===== src/rtl/mc_control_if.sv =====
// ------------------------------------------------------------------
// mc_control_if : IR fields, memory handshake and control outputs.
// Rev 1.0
// ------------------------------------------------------------------
`default_nettype none

interface mc_control_if;
  logic [5:0] op;
  logic [5:0] funct;
  logic       memready;

  logic       pcwrite;
  logic       pcwritecond;
  logic       iord;
  logic       memread;
  logic       memwrite;
  logic       irwrite;
  logic       regwrite;
  logic       alusrca;
  logic [1:0] memtoreg;
  logic [1:0] regdst;
  logic [1:0] alusrcb;
  logic [2:0] pcsource;
  logic       aluop1;
  logic       aluop0;
  logic       aluopandi;
  logic       aluopBlez;
  logic       illegal;
  logic [4:0] state;

  modport master (
    output op, funct, memready,
    input  pcwrite, pcwritecond, iord, memread, memwrite, irwrite, regwrite,
           alusrca, memtoreg, regdst, alusrcb, pcsource, aluop1, aluop0,
           aluopandi, aluopBlez, illegal, state
  );

  modport slave (
    input  op, funct, memready,
    output pcwrite, pcwritecond, iord, memread, memwrite, irwrite, regwrite,
           alusrca, memtoreg, regdst, alusrcb, pcsource, aluop1, aluop0,
           aluopandi, aluopBlez, illegal, state
  );
endinterface

`default_nettype wire


===== src/rtl/mc_control.sv =====
// ------------------------------------------------------------------
// mc_control : multicycle MIPS main-control FSM with memory-ready stalls.
// Rev 1.0
// ------------------------------------------------------------------
`default_nettype none

module mc_control (
  input  wire logic   clk,
  input  wire logic   reset,
  mc_control_if.slave bus
);

  typedef enum logic [4:0] {
    S_FETCH  = 5'd0,  S_DECODE = 5'd1,  S_MEMADR = 5'd2,  S_MEMRD  = 5'd3,
    S_MEMWB  = 5'd4,  S_MEMWR  = 5'd5,  S_RTEX   = 5'd6,  S_RTWB   = 5'd7,
    S_BEQEX  = 5'd8,  S_BLEZEX = 5'd9,  S_ANDIEX = 5'd10, S_ANDIWB = 5'd11,
    S_JUMP   = 5'd12, S_JALR   = 5'd13, S_JMOREX = 5'd14, S_JMORRD = 5'd15,
    S_JMORWB = 5'd16
  } state_t;

  typedef struct packed {
    logic       pcwrite;
    logic       pcwritecond;
    logic       iord;
    logic       memread;
    logic       memwrite;
    logic       regwrite;
    logic       alusrca;
    logic [1:0] memtoreg;
    logic [1:0] regdst;
    logic [1:0] alusrcb;
    logic [2:0] pcsource;
    logic       aluop1;
    logic       aluop0;
    logic       aluopandi;
    logic       aluopblez;
  } ctl_t;

  state_t r_state;
  ctl_t   r_ctl;
  state_t w_next;
  state_t w_dispatch;
  logic   w_on;
  logic   w_fetch;
  logic   w_illegal;

  function automatic state_t f_dispatch(input logic [5:0] op, input logic [5:0] funct);
    f_dispatch = S_FETCH;
    case (op)
      6'b100011, 6'b101011: f_dispatch = S_MEMADR;
      6'b000100:            f_dispatch = S_BEQEX;
      6'b000110:            f_dispatch = S_BLEZEX;
      6'b001100:            f_dispatch = S_ANDIEX;
      6'b000010:            f_dispatch = S_JUMP;
      6'b000000: begin
        case (funct)
          6'b001001: f_dispatch = S_JALR;
          6'b100101: f_dispatch = S_JMOREX;
          6'b100000, 6'b100010, 6'b100100, 6'b101010, 6'b000010:
                     f_dispatch = S_RTEX;
          default:   f_dispatch = S_FETCH;
        endcase
      end
      default:              f_dispatch = S_FETCH;
    endcase
  endfunction

  // Control word for the state about to be entered; registered alongside the state.
  function automatic ctl_t f_ctl(input state_t s);
    ctl_t c;
    c = '0;
    case (s)
      S_FETCH:  begin c.memread = 1'b1; c.alusrcb = 2'b01; c.pcwrite = 1'b1; end
      S_DECODE: c.alusrcb = 2'b11;
      S_MEMADR: begin c.alusrca = 1'b1; c.alusrcb = 2'b10; end
      S_MEMRD:  begin c.memread = 1'b1; c.iord = 1'b1; end
      S_MEMWB:  begin c.regwrite = 1'b1; c.memtoreg = 2'b01; end
      S_MEMWR:  begin c.memwrite = 1'b1; c.iord = 1'b1; end
      S_RTEX:   begin c.alusrca = 1'b1; c.aluop1 = 1'b1; end
      S_RTWB:   begin c.regwrite = 1'b1; c.regdst = 2'b01; end
      S_BEQEX:  begin c.alusrca = 1'b1; c.aluop0 = 1'b1; c.pcwritecond = 1'b1; c.pcsource = 3'b001; end
      S_BLEZEX: begin c.alusrca = 1'b1; c.aluopblez = 1'b1; c.pcwritecond = 1'b1; c.pcsource = 3'b001; end
      S_ANDIEX: begin c.alusrca = 1'b1; c.alusrcb = 2'b10; c.aluopandi = 1'b1; end
      S_ANDIWB: c.regwrite = 1'b1;
      S_JUMP:   begin c.pcwrite = 1'b1; c.pcsource = 3'b010; end
      S_JALR:   begin c.regwrite = 1'b1; c.regdst = 2'b01; c.memtoreg = 2'b10;
                      c.pcwrite = 1'b1; c.pcsource = 3'b011; end
      S_JMOREX: begin c.alusrca = 1'b1; c.aluop1 = 1'b1; end
      S_JMORRD: begin c.memread = 1'b1; c.iord = 1'b1; end
      S_JMORWB: begin c.regwrite = 1'b1; c.regdst = 2'b10; c.memtoreg = 2'b10;
                      c.pcwrite = 1'b1; c.pcsource = 3'b100; end
      default:  c = '0;
    endcase
    return c;
  endfunction

  always_comb begin
    w_dispatch = f_dispatch(bus.op, bus.funct);
    w_next     = S_FETCH;
    case (r_state)
      S_FETCH:  w_next = bus.memready ? S_DECODE : S_FETCH;
      S_DECODE: w_next = w_dispatch;
      S_MEMADR: w_next = (bus.op == 6'b100011) ? S_MEMRD : S_MEMWR;
      S_MEMRD:  w_next = bus.memready ? S_MEMWB : S_MEMRD;
      S_MEMWR:  w_next = bus.memready ? S_FETCH : S_MEMWR;
      S_RTEX:   w_next = S_RTWB;
      S_ANDIEX: w_next = S_ANDIWB;
      S_JMOREX: w_next = S_JMORRD;
      S_JMORRD: w_next = bus.memready ? S_JMORWB : S_JMORRD;
      default:  w_next = S_FETCH;
    endcase
  end

  always_ff @(posedge clk) begin
    if (reset) begin
      r_state <= S_FETCH;
      r_ctl   <= f_ctl(S_FETCH);
    end else begin
      r_state <= w_next;
      r_ctl   <= f_ctl(w_next);
    end
  end

  // Reset and any unreachable code blank every control output.
  assign w_on      = !reset && (r_state <= S_JMORWB);
  assign w_fetch   = (r_state == S_FETCH);
  assign w_illegal = (r_state == S_DECODE) && (w_dispatch == S_FETCH);

  assign bus.pcwrite     = w_on & r_ctl.pcwrite & (!w_fetch | bus.memready);
  assign bus.irwrite     = w_on & w_fetch & bus.memready;
  assign bus.pcwritecond = w_on & r_ctl.pcwritecond;
  assign bus.iord        = w_on & r_ctl.iord;
  assign bus.memread     = w_on & r_ctl.memread;
  assign bus.memwrite    = w_on & r_ctl.memwrite;
  assign bus.regwrite    = w_on & r_ctl.regwrite;
  assign bus.alusrca     = w_on & r_ctl.alusrca;
  assign bus.memtoreg    = w_on ? r_ctl.memtoreg : 2'b00;
  assign bus.regdst      = w_on ? r_ctl.regdst   : 2'b00;
  assign bus.alusrcb     = w_on ? r_ctl.alusrcb  : 2'b00;
  assign bus.pcsource    = w_on ? r_ctl.pcsource : 3'b000;
  assign bus.aluop1      = w_on & r_ctl.aluop1;
  assign bus.aluop0      = w_on & r_ctl.aluop0;
  assign bus.aluopandi   = w_on & r_ctl.aluopandi;
  assign bus.aluopBlez   = w_on & r_ctl.aluopblez;
  assign bus.illegal     = w_on & w_illegal;
  assign bus.state       = reset ? 5'd0 : r_state;

endmodule

`default_nettype wire


===== src/flat_wrapper.sv =====
// flat-port wrapper written by rule: the top's interface ports become plain ports
module mc_control_flat 
  (clk, reset, bus_op, bus_funct, bus_memready, bus_pcwrite, bus_pcwritecond, bus_iord, bus_memread, bus_memwrite, bus_irwrite, bus_regwrite, bus_alusrca, bus_memtoreg, bus_regdst, bus_alusrcb, bus_pcsource, bus_aluop1, bus_aluop0, bus_aluopandi, bus_aluopBlez, bus_illegal, bus_state);
  mc_control_if bus_i ();
  input  wire logic clk;
  input  wire logic reset;
  input wire logic [$bits(bus_i.op)-1:0] bus_op;
  input wire logic [$bits(bus_i.funct)-1:0] bus_funct;
  input wire logic [$bits(bus_i.memready)-1:0] bus_memready;
  output wire logic [$bits(bus_i.pcwrite)-1:0] bus_pcwrite;
  output wire logic [$bits(bus_i.pcwritecond)-1:0] bus_pcwritecond;
  output wire logic [$bits(bus_i.iord)-1:0] bus_iord;
  output wire logic [$bits(bus_i.memread)-1:0] bus_memread;
  output wire logic [$bits(bus_i.memwrite)-1:0] bus_memwrite;
  output wire logic [$bits(bus_i.irwrite)-1:0] bus_irwrite;
  output wire logic [$bits(bus_i.regwrite)-1:0] bus_regwrite;
  output wire logic [$bits(bus_i.alusrca)-1:0] bus_alusrca;
  output wire logic [$bits(bus_i.memtoreg)-1:0] bus_memtoreg;
  output wire logic [$bits(bus_i.regdst)-1:0] bus_regdst;
  output wire logic [$bits(bus_i.alusrcb)-1:0] bus_alusrcb;
  output wire logic [$bits(bus_i.pcsource)-1:0] bus_pcsource;
  output wire logic [$bits(bus_i.aluop1)-1:0] bus_aluop1;
  output wire logic [$bits(bus_i.aluop0)-1:0] bus_aluop0;
  output wire logic [$bits(bus_i.aluopandi)-1:0] bus_aluopandi;
  output wire logic [$bits(bus_i.aluopBlez)-1:0] bus_aluopBlez;
  output wire logic [$bits(bus_i.illegal)-1:0] bus_illegal;
  output wire logic [$bits(bus_i.state)-1:0] bus_state;
  assign bus_i.op = bus_op;
  assign bus_i.funct = bus_funct;
  assign bus_i.memready = bus_memready;
  assign bus_pcwrite = bus_i.pcwrite;
  assign bus_pcwritecond = bus_i.pcwritecond;
  assign bus_iord = bus_i.iord;
  assign bus_memread = bus_i.memread;
  assign bus_memwrite = bus_i.memwrite;
  assign bus_irwrite = bus_i.irwrite;
  assign bus_regwrite = bus_i.regwrite;
  assign bus_alusrca = bus_i.alusrca;
  assign bus_memtoreg = bus_i.memtoreg;
  assign bus_regdst = bus_i.regdst;
  assign bus_alusrcb = bus_i.alusrcb;
  assign bus_pcsource = bus_i.pcsource;
  assign bus_aluop1 = bus_i.aluop1;
  assign bus_aluop0 = bus_i.aluop0;
  assign bus_aluopandi = bus_i.aluopandi;
  assign bus_aluopBlez = bus_i.aluopBlez;
  assign bus_illegal = bus_i.illegal;
  assign bus_state = bus_i.state;
  mc_control u_core (.clk(clk), .reset(reset), .bus(bus_i));
endmodule

===== config.mk =====
export PLATFORM = ihp-sg13g2
export DESIGN_NAME = mc_control_flat
export DESIGN_NICKNAME = d
export VERILOG_FILES = /design/src/rtl/mc_control_if.sv /design/src/rtl/mc_control.sv /design/src/flat_wrapper.sv
export SDC_FILE = /design/constraint.sdc
export NUM_CORES = 1
export LEC_CHECK = 0
export BUFFER_PORTS_ARGS = -buffer_cell sg13g2_buf_2
export CAP_MARGIN = 20
export CORE_MARGIN = 20
export CORE_UTILIZATION = 45
export CTS_CLUSTER_SIZE = 5
export DETAILED_ROUTE_END_ITERATION = 8
export PLACE_DENSITY_LB_ADDON = 0.2
export SKIP_LAST_GASP = 1
export SLEW_MARGIN = 25
export SYNTH_ARGS = -nofsm -noshare
export SYNTH_HDL_FRONTEND = slang
export SYNTH_SLANG_ARGS = --single-unit

===== constraint.sdc =====
create_clock -name clk -period 2.2 [get_ports clk]
set_input_delay 0.33 -clock clk [delete_from_list [all_inputs] [get_ports clk]]
set_output_delay 0.33 -clock clk [all_outputs]
set_load 0.01 [all_outputs]

Word-level counts from Yosys, hierarchy flattened
Index checks and enable logic that the tools add are counted.
- register bits after elaboration: 25
- ROM bits: 0
- memories: 0
- logic and storage cells: 118
- bits in writable memories: 0
- latch bits: 0
- input port bits: 15
- output and inout bits: 27
- equality and inequality tests: 37
- magnitude comparators: 1
- multiplexer cells: 28
- divide/modulo/power cells: 0
- add/sub/neg operators: 0
- shifts and indexed selects: 0
- reduce and logical (&&, ||, !) cells: 20
- bitwise logic cells: 16
- multiply operators: 0
- operators by type and width (operator ; number):
    $eq 5x4->1 const B ; 11
    $pmux 5 s9 ; 1
    $eq 6x6->1 const B ; 7
    $eq 5x3->1 const B ; 6
    $pmux 5 s6 ; 1
    $eq 5x2->1 const B ; 4
    $and 1x1->1 ; 15
    $logic_not 5->1 ; 3
    $eq 6x2->1 const B ; 2
    $eq 6x3->1 const B ; 2
    $eq 6x4->1 const B ; 2
    $mux 1 ; 12
    $mux 3 ; 4
    $pmux 3 s4 ; 1
    $pmux 4 s3 ; 1
    $reduce_or 2->1 ; 6
    $eq 5x1->1 const B ; 2
    $mux 5 ; 2
    $reduce_or 5->1 ; 2
    $pmux 2 s2 ; 2
    $logic_not 6->1 ; 1
    $mux 2 ; 3
    $pmux 2 s3 ; 1
    $reduce_or 3->1 ; 2
    7 further kinds ; 9

Logic depth before layout (Yosys ltp)
Gate-level depths: netlist (run 1).
- depth after elaboration: 8
- mapped depth: 8

Least setup slack after synthesis (run 1)
OpenSTA, ideal clock, no wires.
- path type: input to register
- start: input port bus_op[4]
- end: register u_core.r_ctl[17] (netlist name)
- path slack: 0.895 ns
- stages on the path: 6
- path buffers: 0
- arrival: 1.175 ns
- setup time: 0.130 ns
- cell sequence: or4_1 -> nor4_2 -> and2_1 -> o21ai_1 -> a21o_2 -> o21ai_1
- word-level cells in the longest chain between the ends: 7
- elaborated cells on any way between the ends: 16
- ends and longest elaborated chain (item ; RTL line ; text):
    start, declared ; flat_wrapper.sv:7 ; input wire logic [$bits(bus_i.op)-1:0] bus_op;
    $eq 6x6->1, on equally long branches ; mc_control.sv:49, mc_control.sv:103 ;
    $reduce_or 2->1 ; mc_control.sv:49 ; case (op)
    $pmux 5 s6 ; mc_control.sv:49 ;
    $pmux 5 s9 (*) ; mc_control.sv:100 ; case (r_state)
    $eq 5x2->1 (tied with other cells) ; mc_control.sv:72 ; case (s)
    $reduce_or 3->1 (no line) (*) ; n/a ;
    $mux 1 (*) ; mc_control.sv:72 ;
    end signal, assigned ; mc_control.sv:117 ; r_ctl <= f_ctl(S_FETCH);
    end signal, assigned ; mc_control.sv:120 ; r_ctl <= f_ctl(w_next);
    end, declared ; mc_control.sv:40 ; ctl_t r_ctl;
Mark *: on every way between the ends. The rest lies on a longest branch, timed or not.
A chain may end at the register's enable or synchronous reset.

Worst setup path after layout (run 1)
- start: register u_core.r_state[3]
- end: output port bus_aluop0
- word-level cells in the longest chain between the ends: 3
- ends and longest elaborated chain (item ; RTL line ; text):
    start, declared ; mc_control.sv:39 ; state_t r_state;
    start signal, assigned ; mc_control.sv:119 ; r_state <= w_next;
    $le 5x5->1 ; mc_control.sv:125 ; assign w_on = !reset && (r_state <= S_JMORWB);
    $logic_and 1x1->1 ; mc_control.sv:125 ;
    $and 1x1->1 ; mc_control.sv:142 ; assign bus.aluop0 = w_on & r_ctl.aluop0;
    end, declared ; flat_wrapper.sv:23 ; output wire logic [$bits(bus_i.aluop0)-1:0] bus_aluop0;
Every way passes these cells.

==> results.yml, run 1 <==
logic_synthesis:
  synth_cell_type_count: 36
  avgSynthCellArea_sq_um: 14.6
  synth-seq-cells: 25
  synth_area_sq_um: 2920
  netlist_instances: 200
  synth_top_cell_area_share: 0.419
  yosysSeqAreaShare: 0.419
  ys.warnings.count: 1
  yosysTopAreaCell: "dfrbpq_1"
  synth.area.top_cells: "dfrbpq_1, and2_1, nor2_1, a21oi_1, o21ai_1"
route:
  drc: 0
  vias: 1503
  viasPerCell: 5.45
  drtPass1Iterations: 4
  totalWireLength_microns: 5770
  ant_nets: 0
  drt_iter0_markers: 67
  post_drt_wl_per_cell_microns: 20.9
worst_setup_path:
  crit_required_ns: 1.87
  critPathLaunchType: "flip-flop"
  r2r-start: "u_core.r_state[0]"
  crit_fanout: 8
  cp_data_arrival_time_ns: 1.46
  reg2reg_slack_ns: 0.70
  cp_slowest_cell: "a21oi_1"
  r2r-end: "u_core.r_ctl[13]"
  cp_cell_sequence: "or2_1, nor2_2, nand2_1, a21oi_1, buf_1, and2_1, buf_2"
  end_kind: "output port"
  reg2reg_depth: 8
  path_class: "flip-flop to output port"
  critical_path.max_stage_delay_ns: 0.25
clock_network:
  clockRootBuffer: "buf_4"
  numCtsBuffers: 5
  clk_pin_slew_ns: 0.05
  ctsHoldBuffers: 0
  cts.path.max_buffers: 2
  htreeDepth: 2
  cts_setup_buffers: 0
  clk_latency_ns: 0.20
  cts.sinks: 25
  cts_resized: 0
  cts_tree: "done"
die:
  io_pins: 42
  taps: 0
  die_area_sq_um: 14500
  initial_core_util: 0.482
  die_x_microns: 121
  core_sq_um: 6060
  die_h_microns: 121
  rows: 20
sta:
  tightest_slew_ns: 0.339
  timing.fmax_ghz: 0.558
  post-route-period-util: 0.815
  layout_min_cycle_time_ns: 1.79
  drv_slew: 0
  setup_viol: 0
  drv_fanout: 0
  max_slew_margin: 0.865
  rsz0062_at_grt: "false"
  hold_viol_final: 0
  fin_setup_tns_ns: 0
  skew_ns: 0.00487
hold_path:
  min_path_cells: 2
  hold_start: "u_core.r_state[0]"
  hp-class: "flip-flop to flip-flop"
  hold-path-endpoint: "u_core.r_ctl[11]"
cells_and_area:
  diodes: 0
  layout_commonest_cell: "buf_2"
  fin_cells: 276
  final_cell_mix: "buf_2, and2_1, dfrbpq_1, tiehi, nor2_1"
  syn_to_final_growth_pct: 20.2
  drive_gt1_frac: 0.210
  nets: 290
grt:
  antenna_found_initial: 0
  grt_max_degree: 9
  grt_pass1_wl_microns: 9530
  grt_use_total: 0.0593
  grt_overflow: 0
  grt_pass1_vias: 1542
placed_design:
  dp_hpwl_microns: 4740
  io_buffers: 41
  routabilityCongestion: 0.505
  place_inst: 268
job:
  maxCapViolations: 0
run_status:
  status: "completed"
power:
  vdd_ir_drop_max_mv: 1.58
  power_leakage_nw: 170
  totalPowerFinal_w: 0.000880
  power_density_nw_per_um2: 251
routing by layer:
metal	wire length, microns	GRT usage	up-vias
Metal4	63	0	0
Metal1	-	-	829
Metal3	2550	0.0924	25
Metal2	3160	0.152	649
Metal5	0	0	-
sequential cells by signal (all words and copies together) (netlist names):
name            flops
u_core.r_state      5
u_core.r_ctl       20
through the flow:
step / cell area [sq um] / setup slack [ns] / hold WS, ns / util
4_1_cts: 3510 / 0.386 / 0.416 / 0.580
2_1_floorplan: 3100 / 0.895 / 0.361 / -
3_5_place_dp: 3420 / 0.620 / 0.401 / 0.565
3_3_place_gp: 3420 / 0.611 / 0.406 / 0.565
5_1_grt: 3510 / 0.233 / 0.439 / 0.580
6_report: 3510 / 0.408 / 0.415 / 0.580
cells in the mapped netlist, drive strengths merged:
| cell type | number |
|---|---|
| a22oi | 4 |
| and2 | 27 |
| dfrbpq | 25 |
| a21oi | 14 |
| nand3 | 3 |
| nand2b | 9 |
| nor4 | 4 |
| inv | 14 |
| and4 | 1 |
| nand2 | 11 |
| a21o | 1 |
| buf | 9 |
| or3 | 4 |
| xor2 | 1 |
| tiehi | 1 |
| nand4 | 6 |
| nor3 | 6 |
| or2 | 7 |
| or4 | 4 |
| nor2b | 8 |
| and3 | 1 |
| a221oi | 5 |
| o21ai | 13 |
| nor2 | 19 |
| nand3b | 3 |
worst max-delay path by stage:
stage                            startpoint          endpoint  slack [ns]  cells after the start
final                     u_core.r_state[3]        bus_aluop0        0.41                      7
after global placement            bus_op[4]  u_core.r_ctl[13]        0.61                      8
after global routing      u_core.r_state[3]   bus_pcsource[1]        0.23                      7
after detailed placement          bus_op[4]  u_core.r_ctl[13]        0.62                      8
after floorplan                   bus_op[4]  u_core.r_ctl[17]        0.90                      6
after CTS                 u_core.r_state[3]        bus_aluop0        0.39                      7
kinds of logic after synthesis:
kind of cell    count (synthesis)  share of synthesized area
flops                          25                      0.419
xor+xnor                        1                    0.00497
buf+inv                        23                     0.0720
simple gates                  113                      0.371
compound gates                 37                      0.130
other cells                     1                    0.00248
power breakdown:
group           total, W  switching (W)  internal [W]
Combinational  0.0000792      0.0000480     0.0000311
Sequential      0.000618     0.00000187      0.000616
Clock           0.000184      0.0000954     0.0000880
critical path: cells and delay by family (launching register included):
kind | cells | cell delay [ns]
buffers and inverters | 2 | 0.29
AO/OA/AOI/OAI | 1 | 0.25
flip-flops | 1 | 0.22
AND/OR/NAND/NOR | 4 | 0.51
layout make-up:
| cell class | instances | area, sq um |
|---|---|---|
| fill | 357 | 2550 |
| multi-input combinational | 151 | 1480 |
| sequential | 25 | 1220 |
| timing repair buffer | 53 | 459 |
| tie | 25 | 181 |
| inverter | 14 | 78.0 |
| clock buffer | 5 | 72.6 |
| clock inverter | 3 | 16.3 |
Power figures use the tool's default switching activity.
==> run 2, diff against run 1 <==
==> constraint.sdc (replaced) <==
create_clock -name clk -period 1.7 [get_ports clk]
set_input_delay 0.255 -clock clk [delete_from_list [all_inputs] [get_ports clk]]
set_output_delay 0.255 -clock clk [all_outputs]
set_load 0.01 [all_outputs]
==> run 2 against run 1 <==
Effect of this change:
- worst setup slack got worse by 0.25 ns
- die area unchanged
- worst hold slack worse by 0.032 ns
- core utilization increased by 0.66 points
- global-route usage is 0.11 points higher
- first-iteration DRC count fell by 22%
- clock skew hardly changed
- power grew 30%
- final area rose by 1.1%
- combinational power increased by 31%
- clock power increased by 33%
- final cell count is 1.1% higher
==> results.yml, run 2 (synthesis gave the netlist of run 1 again) <==
sta:
  tightest_slew_ns: 0.299
  rsz0062_at_grt: "false"
  setup_viol: 0
  timing.fmax_ghz: 0.649
  post-route-period-util: 0.906
  max_slew_margin: 0.881
  skew_ns: 0.00508
  hold_viol_final: 0
  layout_min_cycle_time_ns: 1.54
  drv_fanout: 0
  fin_setup_tns_ns: 0
  drv_slew: 0
route:
  vias: 1515
  viasPerCell: 5.43
  drt_iter0_markers: 52
  totalWireLength_microns: 5950
  ant_nets: 0
  drtPass1Iterations: 4
  drc: 0
  post_drt_wl_per_cell_microns: 21.3
power:
  totalPowerFinal_w: 0.00115
  combPwrFrac: 0.090
  seqPwrFrac: 0.697
  p_int_w: 0.000952
  clkPwrFrac: 0.213
  vdd_ir_drop_max_mv: 4.76
  power_leakage_nw: 168
  power_density_nw_per_um2: 323
  switching_share: 0.171
  power.switching_w: 0.000197
cells_and_area:
  drive_gt1_frac: 0.219
  layout_commonest_cell: "buf_2"
  filler_cell_count: 366
  final_core_util: 0.586
  diodes: 0
  top_register: "u_core.r_ctl"
  final_cell_mix: "buf_2, and2_1, dfrbpq_1, tiehi, nor2_1"
  largest_register_ffs: 20
  nets: 293
  reg_top3: "u_core.r_ctl x20, u_core.r_state x5"
  syn_to_final_growth_pct: 21.5
clock_network:
  cts_tree: "done"
  clockRootBuffer: "buf_4"
  htreeDepth: 2
  ctsHoldBuffers: 0
  numCtsBuffers: 5
  clk_latency_ns: 0.20
  cts.sinks: 25
  cts.path.max_buffers: 2
  clk_pin_slew_ns: 0.05
die:
  core_sq_um: 6060
  initial_core_util: 0.482
  die_h_microns: 121
  taps: 0
  die_area_sq_um: 14500
  rows: 20
  die_x_microns: 121
  io_pins: 42
grt:
  grt_use_total: 0.0603
  grt_pass1_wl_microns: 9870
  grt_max_degree: 9
  antenna_found_initial: 0
  grt_pass1_vias: 1627
  grt_overflow: 0
worst_setup_path:
  reg2reg_depth: 8
  reg2reg_slack_ns: 0.18
  crit_fanout: 8
  cp_data_arrival_time_ns: 1.29
  path_class: "flip-flop to output port"
  critPathLaunchType: "flip-flop"
  r2r-end: "u_core.r_ctl[3]"
  crit_required_ns: 1.44
  end_kind: "output port"
  r2r-start: "u_core.r_state[2]"
placed_design:
  routabilityCongestion: 0.504
  dp_hpwl_microns: 4810
  io_buffers: 41
hold_path:
  hold-path-endpoint: "u_core.r_state[3]"
  min_path_cells: 4
  hold_start: "bus_funct[0]"
  hp-class: "primary input to flip-flop"
job:
  maxCapViolations: 0
run_status:
  status: "completed"
-- run 2: cell count changes in the layout (fill, tap and decap cells not counted) --
cell / change
buf_1: +2
a21oi_2: +1
nor4_2: +1
a21oi_1: -1
nor4_1: -1
buf_2: +1
-- run 2: critical path, stage by stage (launching register included) --
cell and delay, ns:
dfrbpq_1 0.24, or2_1 0.15, nor2_2 0.07, nand2_1 0.09, a21oi_2 0.17, buf_1 0.18, and2_1 0.12, buf_2 0.08
-- run 2: layout make-up --
class                      count  area [sq um]  share of cell area
clock inverter                 3          16.3             0.00460
clock buffer                   5          72.6              0.0204
sequential                    25          1220               0.345
multi-input combinational    151          1500               0.421
timing repair buffer          56           483               0.136
tie                           25           181              0.0511
inverter                      14          78.0              0.0220
-- run 2: worst max path at each step --
stage,from,to,slack (ns),depth (start not counted)
finish,u_core.r_state[2],bus_alusrcb[0],0.16,7
global route,u_core.r_state[2],bus_pcsource[1],0.01,7
CTS,u_core.r_state[2],bus_alusrcb[0],0.01,7
detailed placement,u_core.r_state[2],u_core.r_ctl[13],0.19,8
global placement,u_core.r_state[0],u_core.r_ctl[9],0.23,8
floorplan,bus_op[4],u_core.r_ctl[17],0.47,6
-- run 2: routing by layer --
metal,routed length [microns],global-route usage,vias to the layer above
Metal1,-,-,836
Metal3,2610,0.0967,23
Metal5,0,0,-
Metal4,75,0.000332,0
Metal2,3260,0.151,656
-- run 2: power by group through the flow --
| stage | Clock [W] | Sequential (W) | Combinational, W |
|---|---|---|---|
| after floorplan | 0 | 0.000809 | 0.0000655 |
| after global placement | 0 | 0.000811 | 0.000100 |
| after detailed placement | 0 | 0.000811 | 0.000101 |
| after CTS | 0.000251 | 0.000800 | 0.000102 |
| after global routing | 0.000271 | 0.000800 | 0.000118 |
| final | 0.000245 | 0.000800 | 0.000104 |
-- run 2: through the flow --
step	setup WS (ns)	hold slack (ns)	cell area (sq um)	std cells
3_5_place_dp	0.191	0.458	3440	270
5_1_grt	0.0142	0.391	3550	279
2_1_floorplan	0.470	0.313	3100	224
3_3_place_gp	0.234	0.472	3440	270
6_report	0.159	0.383	3550	279
4_1_cts	0.0136	0.373	3530	278
-- run 2: repair_timing --
item,4_1_cts,5_1_grt
setup buffers,0,1
endpoints found under the setup margin,0,18
gates resized for setup,0,2
==> run 3, diff against run 2 <==
--- a/config.mk
+++ b/config.mk
@@ -7,8 +7,10 @@
 export LEC_CHECK = 0
 export BUFFER_PORTS_ARGS = -buffer_cell sg13g2_buf_2
 export CAP_MARGIN = 20
+export CELL_PAD_IN_SITES_DETAIL_PLACEMENT = 1
+export CELL_PAD_IN_SITES_GLOBAL_PLACEMENT = 2
 export CORE_MARGIN = 20
-export CORE_UTILIZATION = 45
+export CORE_UTILIZATION = 34
 export CTS_CLUSTER_SIZE = 5
 export DETAILED_ROUTE_END_ITERATION = 8
 export PLACE_DENSITY_LB_ADDON = 0.2
==> run 3 against run 2 <==
Effect of this change:
- critical path depth stayed put
- fmax up 0.14%
- die area up 21%
- global-route usage shrank 0.77 points
- count of clock-buffer cells in the layout unchanged
- routed wire length up 9.7%
- sequential power barely moved
- largest power group unchanged
- highest routed layer unchanged
==> results.yml, run 3 (synthesis gave the netlist of run 1 again) <==
job:
  maxCapViolations: 0
sta:
  max_slew_margin: 0.874
  drv_fanout: 0
  finalWorstSetupSlack_ns: 0.161
  drv_slew: 0
  tightest_slew_ns: 0.317
  skew_ns: 0.00800
  setup_viol: 0
  layout_min_cycle_time_ns: 1.54
  fin_setup_tns_ns: 0
  rsz0062_at_grt: "false"
  post-route-period-util: 0.905
  hold_viol_final: 0
  timing.fmax_ghz: 0.650
placed_design:
  place_inst: 271
  routabilityCongestion: 0.512
  io_buffers: 41
  dp_slack_ns: 0.162
  dp_hpwl_microns: 5430
route:
  ant_nets: 0
  drtPass1Iterations: 4
  drc: 0
  viasPerCell: 5.41
  totalWireLength_microns: 6520
  drt_iter0_markers: 57
  vias: 1525
  post_drt_wl_per_cell_microns: 23.1
worst_setup_path:
  path_class: "flip-flop to output port"
  reg2reg_depth: 9
  cp-startpoint: "u_core.r_state[2]"
  end_kind: "output port"
  reg2reg_slack_ns: 0.22
  crit_required_ns: 1.44
  r2r-start: "u_core.r_state[3]"
  cp_data_arrival_time_ns: 1.28
  endpoint: "bus_aluop1"
  critPathLaunchType: "flip-flop"
  crit_fanout: 7
  r2r-end: "u_core.r_ctl[2]"
cells_and_area:
  fin_cells: 282
  layout_commonest_cell: "buf_2"
  reg_top3: "u_core.r_ctl x20, u_core.r_state x5"
  top_register: "u_core.r_ctl"
  nets: 296
  syn_to_final_growth_pct: 22.6
  diodes: 0
  largest_register_ffs: 20
  final_cell_mix: "buf_2, and2_1, dfrbpq_1, tiehi, nor2_1"
  drive_gt1_frac: 0.223
  filler_cell_count: 624
clock_network:
  htreeDepth: 2
  ctsHoldBuffers: 0
  cts_tree: "done"
  clk_latency_ns: 0.19
  clockRootBuffer: "buf_4"
  cts.path.max_buffers: 2
  numCtsBuffers: 5
  cts.sinks: 25
  clk_pin_slew_ns: 0.05
power:
  totalPowerFinal_w: 0.00115
  power_density_nw_per_um2: 322
  vdd_ir_drop_max_mv: 4.10
  power_leakage_nw: 260
grt:
  grt_pass1_wl_microns: 10500
  grt_max_degree: 9
  antenna_found_initial: 0
  grt_pass1_vias: 1665
  grt_use_total: 0.0527
  grt_overflow: 0
die:
  io_pins: 42
  taps: 0
  die_area_sq_um: 17600
  initial_core_util: 0.365
  die_x_microns: 133
  core_sq_um: 8010
  die_h_microns: 133
  rows: 23
run_status:
  status: "completed"
hold_path:
  hp-class: "primary input to flip-flop"
run 3: changes by cell type in the layout (fill, tap and decap cells not counted), sizes merged:
cell,delta
buf,+3
run 3: through the flow:
step	area, sq um	hold slack, ns	util
2_1_floorplan	3100	0.313	-
3_3_place_gp	3470	0.419	0.433
3_5_place_dp	3470	0.422	0.433
4_1_cts	3560	0.207	0.444
5_1_grt	3580	0.213	0.447
6_report	3580	0.218	0.447
run 3: layout make-up:
cell class / count / area [sq um] / area share
repair buffers: 59 / 524 / 0.146
flip-flops and latches: 25 / 1220 / 0.342
multi-input cells: 151 / 1490 / 0.415
inverters: 14 / 78.0 / 0.0218
clock buffers: 5 / 72.6 / 0.0203
tie cells: 25 / 181 / 0.0506
clock inverters: 3 / 16.3 / 0.00456
run 3: metal layers:
layer | vias to the layer above | share of wire | wire length (microns) | GRT usage
Metal5 | - | 0 | 0 | 0
Metal4 | 0 | 0.011 | 71 | 0
Metal3 | 12 | 0.43 | 2830 | 0.0794
Metal2 | 671 | 0.56 | 3620 | 0.139
Metal1 | 842 | - | - | -
run 3: critical path: stages (launching register included):
cell	delay, ns
dfrbpq_1	0.21
or2_1	0.21
nor2_2	0.08
nand2_1	0.07
a21oi_2	0.16
buf_2	0.16
and2_1	0.10
buf_2	0.09
run 3: worst min-delay path by stage:
| stage | start | slack, ns | depth (start not counted) | endpoint |
|---|---|---|---|---|
| finish | reset | 0.22 | 2 | u_core.r_state[0] |
| global route | reset | 0.21 | 2 | u_core.r_state[0] |
| CTS | reset | 0.21 | 2 | u_core.r_state[0] |
| detailed placement | reset | 0.42 | 2 | u_core.r_state[0] |
| global placement | reset | 0.42 | 2 | u_core.r_state[0] |
| floorplan | reset | 0.31 | 1 | u_core.r_state[3] |
run 3: report_power, final:
group	switching [W]	total (W)	internal, W
sequential	0.00000366	0.000800	0.000796
combinational	0.0000638	0.000108	0.0000447
clock	0.000131	0.000245	0.000114
run 3: timing repair:
item / 4_1_cts / 5_1_grt
gates resized for setup: 0 / 1
endpoints found under the hold margin: 0 / 0
endpoints found under the setup margin: 0 / 17
setup buffers: 0 / 3
